`src/rtl/cpu_2a03_oam_dma_if.sv`:
```
// CPU-side and system-bus-side signals of the OAM DMA engine.
// master = the DMA engine itself; slave = the CPU core plus system bus around it.
interface cpu_2a03_oam_dma_if #(
    parameter int unsigned ADDR_W = 16,
    parameter int unsigned DATA_W = 8
);
    logic [ADDR_W-1:0] cpu_addr;
    logic [DATA_W-1:0] cpu_wdata;
    logic              cpu_rw;
    logic              cpu_rdy;
    logic [ADDR_W-1:0] bus_addr;
    logic [DATA_W-1:0] bus_wdata;
    logic              bus_rw;
    logic [DATA_W-1:0] bus_rdata;

    modport master (
        input  cpu_addr, cpu_wdata, cpu_rw, bus_rdata,
        output cpu_rdy, bus_addr, bus_wdata, bus_rw
    );

    modport slave (
        output cpu_addr, cpu_wdata, cpu_rw, bus_rdata,
        input  cpu_rdy, bus_addr, bus_wdata, bus_rw
    );
endinterface

```
`src/rtl/cpu_2a03_oam_dma.sv`:
```
// Sprite/OAM DMA engine beside the 2A03 core: halts the CPU and copies a page to DEST_ADDR.
// Optional completion interrupt with status-read clear is enabled by defining DMA_DONE_IRQ_EN.
module cpu_2a03_oam_dma #(
    parameter int unsigned       ADDR_W    = 16,
    parameter int unsigned       DATA_W    = 8,
    parameter int unsigned       XFER_LEN  = 256,
    parameter logic [ADDR_W-1:0] TRIG_ADDR = 16'h4014,
    parameter logic [ADDR_W-1:0] DEST_ADDR = 16'h2004,
    parameter logic [ADDR_W-1:0] STAT_ADDR = 16'h4015
) (
    input  logic                      clock,
    input  logic                      nreset,
    cpu_2a03_oam_dma_if.master        io,
    output logic                      dma_active,
    output logic                      done_irq
);
    localparam int unsigned PAGE_W = ADDR_W - 8;
    localparam int unsigned IDX_W  = $clog2(XFER_LEN) + 1;

    typedef enum logic [2:0] {
        S_IDLE, S_WAIT_RD, S_HALT, S_ALIGN, S_READ, S_WRITE, S_DONE
    } state_t;

    state_t              state, state_nxt;
    logic                par;
    logic [IDX_W-1:0]    idx, idx_nxt;
    logic [PAGE_W-1:0]   page;
    logic [DATA_W-1:0]   buf_q;
    logic                load_page, capture, last_wr;
    logic                trig;
    logic [ADDR_W-1:0]   rd_addr;

    assign trig    = !io.cpu_rw && (io.cpu_addr == TRIG_ADDR);
    assign rd_addr = {page, 8'h00} + ADDR_W'(idx);

    always_ff @(posedge clock) begin
        if (nreset) begin
            state <= S_IDLE;
            par   <= 1'b0;
            idx   <= '0;
            page  <= '0;
            buf_q <= '0;
        end else begin
            state <= state_nxt;
            par   <= ~par;
            idx   <= idx_nxt;
            if (load_page) page  <= PAGE_W'(io.cpu_wdata);
            if (capture)   buf_q <= io.bus_rdata;
        end
    end

    always_comb begin
        state_nxt    = state;
        idx_nxt      = idx;
        load_page    = 1'b0;
        capture      = 1'b0;
        last_wr      = 1'b0;
        io.cpu_rdy   = 1'b1;
        dma_active   = 1'b0;
        io.bus_addr  = io.cpu_addr;
        io.bus_wdata = io.cpu_wdata;
        io.bus_rw    = io.cpu_rw;
        case (state)
            S_IDLE, S_DONE: begin
                state_nxt = S_IDLE;
                if (trig) begin
                    state_nxt = S_WAIT_RD;
                    load_page = 1'b1;
                    idx_nxt   = '0;
                end
            end
            S_WAIT_RD: begin
                // RDY only stalls read cycles, so pending CPU writes drain first
                io.cpu_rdy = 1'b0;
                if (io.cpu_rw) state_nxt = S_HALT;
            end
            S_HALT: begin
                io.cpu_rdy = 1'b0;
                dma_active = 1'b1;
                io.bus_rw  = 1'b1;
                // par toggles each edge: next cycle is a put cycle when par is 0 now
                state_nxt  = par ? S_READ : S_ALIGN;
            end
            S_ALIGN: begin
                io.cpu_rdy = 1'b0;
                dma_active = 1'b1;
                io.bus_rw  = 1'b1;
                state_nxt  = S_READ;
            end
            S_READ: begin
                io.cpu_rdy  = 1'b0;
                dma_active  = 1'b1;
                io.bus_addr = rd_addr;
                io.bus_rw   = 1'b1;
                capture     = 1'b1;
                state_nxt   = S_WRITE;
            end
            S_WRITE: begin
                io.cpu_rdy   = 1'b0;
                dma_active   = 1'b1;
                io.bus_addr  = DEST_ADDR;
                io.bus_wdata = buf_q;
                io.bus_rw    = 1'b0;
                idx_nxt      = idx + 1'b1;
                if (idx == IDX_W'(XFER_LEN - 1)) begin
                    state_nxt = S_DONE;
                    last_wr   = 1'b1;
                end else begin
                    state_nxt = S_READ;
                end
            end
            default: state_nxt = S_IDLE;
        endcase
    end

`ifdef DMA_DONE_IRQ_EN
    logic irq_q;
    logic stat_rd;

    assign stat_rd = io.cpu_rdy && io.cpu_rw && (io.cpu_addr == STAT_ADDR);

    always_ff @(posedge clock) begin
        if (nreset)       irq_q <= 1'b0;
        else if (last_wr) irq_q <= 1'b1;
        else if (stat_rd) irq_q <= 1'b0;
    end

    assign done_irq = irq_q;
`else
    logic unused_stat;
    assign unused_stat = ^{STAT_ADDR, last_wr};
    assign done_irq    = 1'b0;
`endif
endmodule

```
`src/flat_wrapper.sv`:
```
// flat-port wrapper written by rule: the top's interface ports become plain ports
module cpu_2a03_oam_dma_flat 
#(
    parameter int unsigned       ADDR_W    = 16,
    parameter int unsigned       DATA_W    = 8,
    parameter int unsigned       XFER_LEN  = 256,
    parameter logic [ADDR_W-1:0] TRIG_ADDR = 16'h4014,
    parameter logic [ADDR_W-1:0] DEST_ADDR = 16'h2004,
    parameter logic [ADDR_W-1:0] STAT_ADDR = 16'h4015
)
  (clock, nreset, dma_active, done_irq, io_cpu_addr, io_cpu_wdata, io_cpu_rw, io_bus_rdata, io_cpu_rdy, io_bus_addr, io_bus_wdata, io_bus_rw);
  cpu_2a03_oam_dma_if #(.ADDR_W(ADDR_W), .DATA_W(DATA_W)) io_i ();
  input  logic clock;
  input  logic nreset;
  output logic dma_active;
  output logic done_irq;
  input wire logic [$bits(io_i.cpu_addr)-1:0] io_cpu_addr;
  input wire logic [$bits(io_i.cpu_wdata)-1:0] io_cpu_wdata;
  input wire logic [$bits(io_i.cpu_rw)-1:0] io_cpu_rw;
  input wire logic [$bits(io_i.bus_rdata)-1:0] io_bus_rdata;
  output wire logic [$bits(io_i.cpu_rdy)-1:0] io_cpu_rdy;
  output wire logic [$bits(io_i.bus_addr)-1:0] io_bus_addr;
  output wire logic [$bits(io_i.bus_wdata)-1:0] io_bus_wdata;
  output wire logic [$bits(io_i.bus_rw)-1:0] io_bus_rw;
  assign io_i.cpu_addr = io_cpu_addr;
  assign io_i.cpu_wdata = io_cpu_wdata;
  assign io_i.cpu_rw = io_cpu_rw;
  assign io_i.bus_rdata = io_bus_rdata;
  assign io_cpu_rdy = io_i.cpu_rdy;
  assign io_bus_addr = io_i.bus_addr;
  assign io_bus_wdata = io_i.bus_wdata;
  assign io_bus_rw = io_i.bus_rw;
  cpu_2a03_oam_dma #(.ADDR_W(ADDR_W), .DATA_W(DATA_W), .XFER_LEN(XFER_LEN), .TRIG_ADDR(TRIG_ADDR), .DEST_ADDR(DEST_ADDR), .STAT_ADDR(STAT_ADDR)) u_core (.clock(clock), .nreset(nreset), .io(io_i), .dma_active(dma_active), .done_irq(done_irq));
endmodule
```
`config.mk`:
```
export PLATFORM = ihp-sg13g2
export DESIGN_NAME = cpu_2a03_oam_dma_flat
export DESIGN_NICKNAME = d
export VERILOG_FILES = /design/src/rtl/cpu_2a03_oam_dma_if.sv /design/src/rtl/cpu_2a03_oam_dma.sv /design/src/flat_wrapper.sv
export SDC_FILE = /design/constraint.sdc
export NUM_CORES = 1
export LEC_CHECK = 0
export BUFFER_PORTS_ARGS = -buffer_cell sg13g2_buf_4
export CAP_MARGIN = 20
export CORE_UTILIZATION = 25
export CTS_BUF_LIST = sg13g2_buf_16
export DETAILED_ROUTE_END_ITERATION = 12
export SLEW_MARGIN = 15
export SYNTH_ARGS = -nofsm -noshare
export SYNTH_HDL_FRONTEND = slang
export SYNTH_SLANG_ARGS = --single-unit
export TNS_END_PERCENT = 5
```
`constraint.sdc`:
```
create_clock -name clock -period 2 [get_ports clock]
set_input_delay 0.4 -clock clock [delete_from_list [all_inputs] [get_ports clock]]
set_output_delay 0.4 -clock clock [all_outputs]
set_load 0.05 [all_outputs]
```
==> flow_metrics.tcl, run 1 <==
set metrics [dict create \
    hold_slack_ps 257 \
    nNetsFinal 399 \
    dp.cells 353 \
    clockRootBuffer "buf_16" \
    avgSynthCellArea_um2 14.4 \
    dpl_worst_slack_ps 302 \
    status "finished, final reports clean" \
    fin_cells 365 \
    end_kind "output pin" \
    yosysSeqAreaShare 0.380 \
    ant_nets 0 \
    worstPathArrival_ps 1390 \
    period_minus_slack_ps 1790 \
    synth_seq_cells 29 \
    h-tree-depth 3 \
    seq_power_share 0.429 \
    overflow 0 \
    top_level_ports 63 \
    cts_buffer_depth 2 \
    detail_route.wl_per_cell_um 24.3 \
    postPlaceCellArea_um2 4820 \
    die_width_um 157 \
    worst-slew-pin-transition_ps 401 \
    rows 31 \
    required_ps 1600 \
    rsz0062_at_grt "no" \
    worst_slack_ps 209 \
    grt_max_degree 9 \
    maxSlewViolCount 0 \
    p_sw_uw 317 \
    grt_pass1_vias 2153 \
    clk_latency_ps 160 \
    cts_resized 0 \
    maxSlewHeadroom 0.840 \
    die_area_um2 24800 \
    internal_power_mw 1.52 \
    hold_violations 0 \
    finalSetupViolCount 0 \
    path_class "flop to output pin" \
    hold_path_class "flop to flop" \
    ir_worst_vdd_uv 3910 \
    gp_congestion 0.496 \
    power.leakage_nw 595 \
    syn_area_um2 3740 \
    route.detailed.drc 0 \
    cts_buffers 9 \
    drive_above_1_share 0.197 \
    power.density_nw_per_um2 350 \
    setup-tns-final_ps 0 \
    fmax_ghz 0.558 \
    switching_share 0.173 \
    cts_hold_buf 0 \
    period_share 0.896 \
    path_clk_slew_ps 20 \
    cts.sinks 29 \
    total_power_mw 1.84 \
    start_util 0.262 \
    dr.first_iter.drc_count 73 \
    fin_util 0.367 \
    cp-start-kind "flop" \
    dp_hpwl_mm 7.32 \
    max_cap_viol_count 0 \
    syn_inst 260 \
    vias 2017 \
    die_h_um 157 \
    area_delta_synth_final_pct 40.2 \
    yosysUniqueCellTypes 30 \
    clockPowerShare 0.482 \
    postLayoutCellArea_um2 5250 \
    worst-path-max-fanout 7 \
    power_frac_comb 0.089 \
    yosysWarnings 1 \
    post_cts.repair.setup_buffers 0 \
    antenna_found_initial 0 \
    finalClockSkew_ps 1.36 \
    diodes 0 \
    drv_fanout 0 \
    tapCellCount 0 \
    cts_tree "done" \
    ys.flop_type "dfrbpq_1" \
    io_buffers 61 \
    grt_pass1_wl_mm 13.8 \
    groute.usage.overall 0.0505 \
    drt-pass1-iter-count 4 \
    viasPerCell 5.53 \
    finalWirelength_mm 8.87 \
    reg2reg_slack_ps 490 \
    core_area_um2 14300 \
]
-- final cells by class --
class                      count  area [um2]
fill                         937        9040
clock inverter                 3        16.3
clock buffer                   9         408
multi-input combinational    192        2030
sequential                    29        1420
inverter                      17        92.5
timing repair buffer          85        1060
tie                           30         218
-- kinds of logic (layout without fill, tap and decap cells) --
logic type | after synthesis | after routing | synth area share
other | 2 | 30 | 0.00388
muxes | 21 | 21 | 0.102
xor gates and xnor gates | 7 | 7 | 0.0272
AOI/OAI and AO/OA | 48 | 48 | 0.130
buffers and inverters | 37 | 114 | 0.0742
DFF | 29 | 29 | 0.380
and+or+nand+nor | 116 | 116 | 0.283
-- per-layer routing --
layer / vias to the layer above / track usage / wire (um)
Metal4: 4 / 0 / 92
Metal1: 1091 / - / -
Metal2: 894 / 0.118 / 4740
Metal5: - / 0 / 7
Metal3: 28 / 0.0869 / 4040
-- state kept, by name, summed over array words and instances, names as in the netlist --
register,count
u_core.idx,9
u_core.buf_q,8
u_core.page,8
u_core.state,3
u_core.par,1
-- synth_stat cells (3+ instances only) --
cell | count | area, um2
nand3_1 | 6 | 54.4
or3_1 | 6 | 76.2
a221oi_1 | 4 | 58.1
a21o_1 | 6 | 76.2
dfrbpq_1 | 29 | 1420
nand4_1 | 4 | 43.5
nand3b_1 | 5 | 63.5
or2_1 | 6 | 54.4
a22oi_1 | 5 | 54.2
nor2b_1 | 18 | 163
o21ai_1 | 18 | 163
mux2_1 | 21 | 381
buf_1 | 17 | 123
inv_1 | 17 | 92.5
or4_1 | 3 | 43.5
nor2_1 | 13 | 94.3
nand2b_1 | 11 | 99.8
a21oi_1 | 15 | 136
nor3_1 | 12 | 109
nand2_1 | 25 | 181
xnor2_1 | 6 | 87.1
nor4_1 | 3 | 32.7
-- path summary, 6_finish.rpt --
| check | from | to | cells past startpoint |
|---|---|---|---|
| hold / removal | u_core.par | u_core.par | 1 |
| setup reg to reg | u_core.state[1] | u_core.idx[0] | 7 |
| hold reg to reg | u_core.par | u_core.par | 1 |
| setup / recovery | u_core.idx[8] | io_bus_addr[15] | 5 |
-- critical path, cell delays in order, from the launching register on --
cell and delay (ps):
dfrbpq_1 250, nand4_1 350, nor3_1 210, xnor2_1 100, o21ai_1 150, buf_4 180
-- placed cells by master, fill, tap and decap left out --
master	instances
buf_2	1
tiehi	29
nor2_2	1
or4_1	3
nor2_1	13
a21oi_1	15
nand3_1	6
a21o_1	6
mux2_1	21
or2_1	6
or3_1	6
xnor2_1	6
tielo	1
a221oi_1	4
nor3_1	12
and3_1	1
nor4_1	3
nand2_1	25
buf_16	9
buf_4	61
nand4_1	4
nand2b_1	11
and2_1	2
a22oi_1	5
nand3b_1	5
o21ai_1	18
inv_1	20
buf_1	23
nor2b_1	18
xor2_1	1
dfrbpq_1	29
-- power groups by stage --
stage	clock network, mW	registers, mW	logic [mW]
floorplan	0	0.794	0.0807
global placement	0	0.794	0.163
detailed placement	0	0.794	0.164
CTS	0.895	0.788	0.165
global route	0.926	0.788	0.175
finish	0.884	0.788	0.163
(Power assumes the default switching activity.)
==> run 2, diff against run 1 <==
Settings changed: CORE_UTILIZATION 25 to 50, PLACE_DENSITY from default to 0.76.
==> flow_metrics.tcl, run 2 (synthesis results as in run 1) <==
set metrics [dict create \
    clockRootBuffer "buf_16" \
    maxSlewHeadroom 0.859 \
    critPathMaxStageDelay_ps 350 \
    status "finished, final reports clean" \
    drt-pass1-iter-count 4 \
    rsz0062_at_grt "no" \
    cp-endpoint "io_bus_addr[15]" \
    grt_pass1_vias 2155 \
    path_clk_slew_ps 20 \
    finalClockSkew_ps 1.80 \
    ant_nets 0 \
    die_h_um 122 \
    cts_buffers 9 \
    ir_worst_vdd_uv 4840 \
    cts.sinks 29 \
    worst-slew-pin-transition_ps 353 \
    top_level_ports 63 \
    core_area_um2 7150 \
    grt_max_degree 9 \
    slowest_stage "nand4_1" \
    top_regs "u_core.idx: 9 flops, u_core.buf_q: 8 flops, u_core.page: 8 flops" \
    reg2regPathDepth 5 \
    maxSlewViolCount 0 \
    die_area_um2 14800 \
    setup-tns-final_ps 0 \
    worstSetupStartpoint "u_core.idx[8]" \
    area_delta_synth_final_pct 40.8 \
    groute.usage.overall 0.0821 \
    hold_path_class "flop to flop" \
    power.density_nw_per_um2 348 \
    worstPathArrival_ps 1350 \
    overflow 0 \
    cp-start-kind "flop" \
    rows 22 \
    final_cell_mix "buf_4, dfrbpq_1, tiehi" \
    path_class "flop to output pin" \
    final_common_cell "buf_4" \
    diodes 0 \
    rr_endpoint "u_core.page[4]" \
    period_share 0.875 \
    cts_hold_buf 0 \
    end_kind "output pin" \
    cts_tree "done" \
    cts_resized 0 \
    max_cap_viol_count 0 \
    hold_violations 0 \
    worst-path-max-fanout 7 \
    worstPathCellList "nand4_1 -> nor3_1 -> xnor2_1 -> o21ai_1 -> buf_4" \
    dr.first_iter.drc_count 100 \
    grt_pass1_wl_mm 13.3 \
    finalSetupViolCount 0 \
    hold_slack_ps 251 \
    start_util 0.524 \
    die_width_um 122 \
    power.leakage_nw 152 \
    gp_congestion 0.491 \
    cp_num_cells 5 \
    antenna_found_initial 0 \
    detail_route.wl_per_cell_um 22.8 \
    dp_hpwl_mm 6.58 \
    post_cts.repair.setup_buffers 0 \
    cts_buffer_depth 2 \
    fmax_ghz 0.572 \
    hp-start "u_core.par" \
    r2r-start "u_core.state[0]" \
    fin_cells 366 \
    viasPerCell 5.53 \
    vias 2024 \
    io_buffers 61 \
    period_minus_slack_ps 1750 \
    required_ps 1600 \
    cpLargestDelayFamily "simple AND/OR/NAND/NOR gates" \
    regMostFlops "u_core.idx" \
    h-tree-depth 3 \
    clk_latency_ps 160 \
    nNetsFinal 400 \
    crit_buf_inv 1 \
    drive_above_1_share 0.199 \
    tapCellCount 0 \
    drv_fanout 0 \
    largest_reg_flops 9 \
    finalWirelength_mm 8.33 \
    reg2reg_slack_ps 670 \
    dp.cells 354 \
    route.detailed.drc 0 \
]
## run 2: per-layer routing
layer | vias to the layer above | global-route usage | routed length (um)
Metal5 | - | 0 | 0
Metal4 | 0 | 0 | 89
Metal3 | 20 | 0.124 | 3580
Metal2 | 914 | 0.215 | 4670
Metal1 | 1090 | - | -
## run 2: metrics by stage
step / utilization / area, um2 / setup WS (ps) / total power, mW
floorplan: - / 3940 / 430 / 0.874
global route: 0.737 / 5270 / 115 / 1.88
CTS: 0.737 / 5270 / 225 / 1.84
global placement: 0.678 / 4840 / 434 / 0.955
finish: 0.737 / 5270 / 251 / 1.83
detailed placement: 0.678 / 4840 / 410 / 0.956
## run 2: where the power goes
| group | total, mW | switching, mW | internal [mW] |
|---|---|---|---|
| Combinational | 0.163 | 0.0883 | 0.0746 |
| Clock | 0.881 | 0.225 | 0.656 |
| Sequential | 0.788 | 0.000363 | 0.788 |
| Total | 1.83 | 0.314 | 1.52 |
## run 2: area by class of cell
cell class / count / area, um2
flip-flops and latches: 29 / 1420
clock buffers: 9 / 408
inverters: 17 / 92.5
fillers: 356 / 1880
tie cells: 30 / 218
multi-input cells: 192 / 2030
repair buffers: 86 / 1090
clock inverters: 3 / 16.3
## run 2: worst min path at each step
| stage | cells past startpoint | endpoint | slack, ps |
|---|---|---|---|
| after detailed placement | 1 | u_core.par | 250 |
| after global placement | 1 | u_core.par | 240 |
| after CTS | 1 | u_core.par | 250 |
| final | 1 | u_core.par | 250 |
| after floorplan | 1 | u_core.par | 230 |
| after global routing | 1 | u_core.par | 260 |
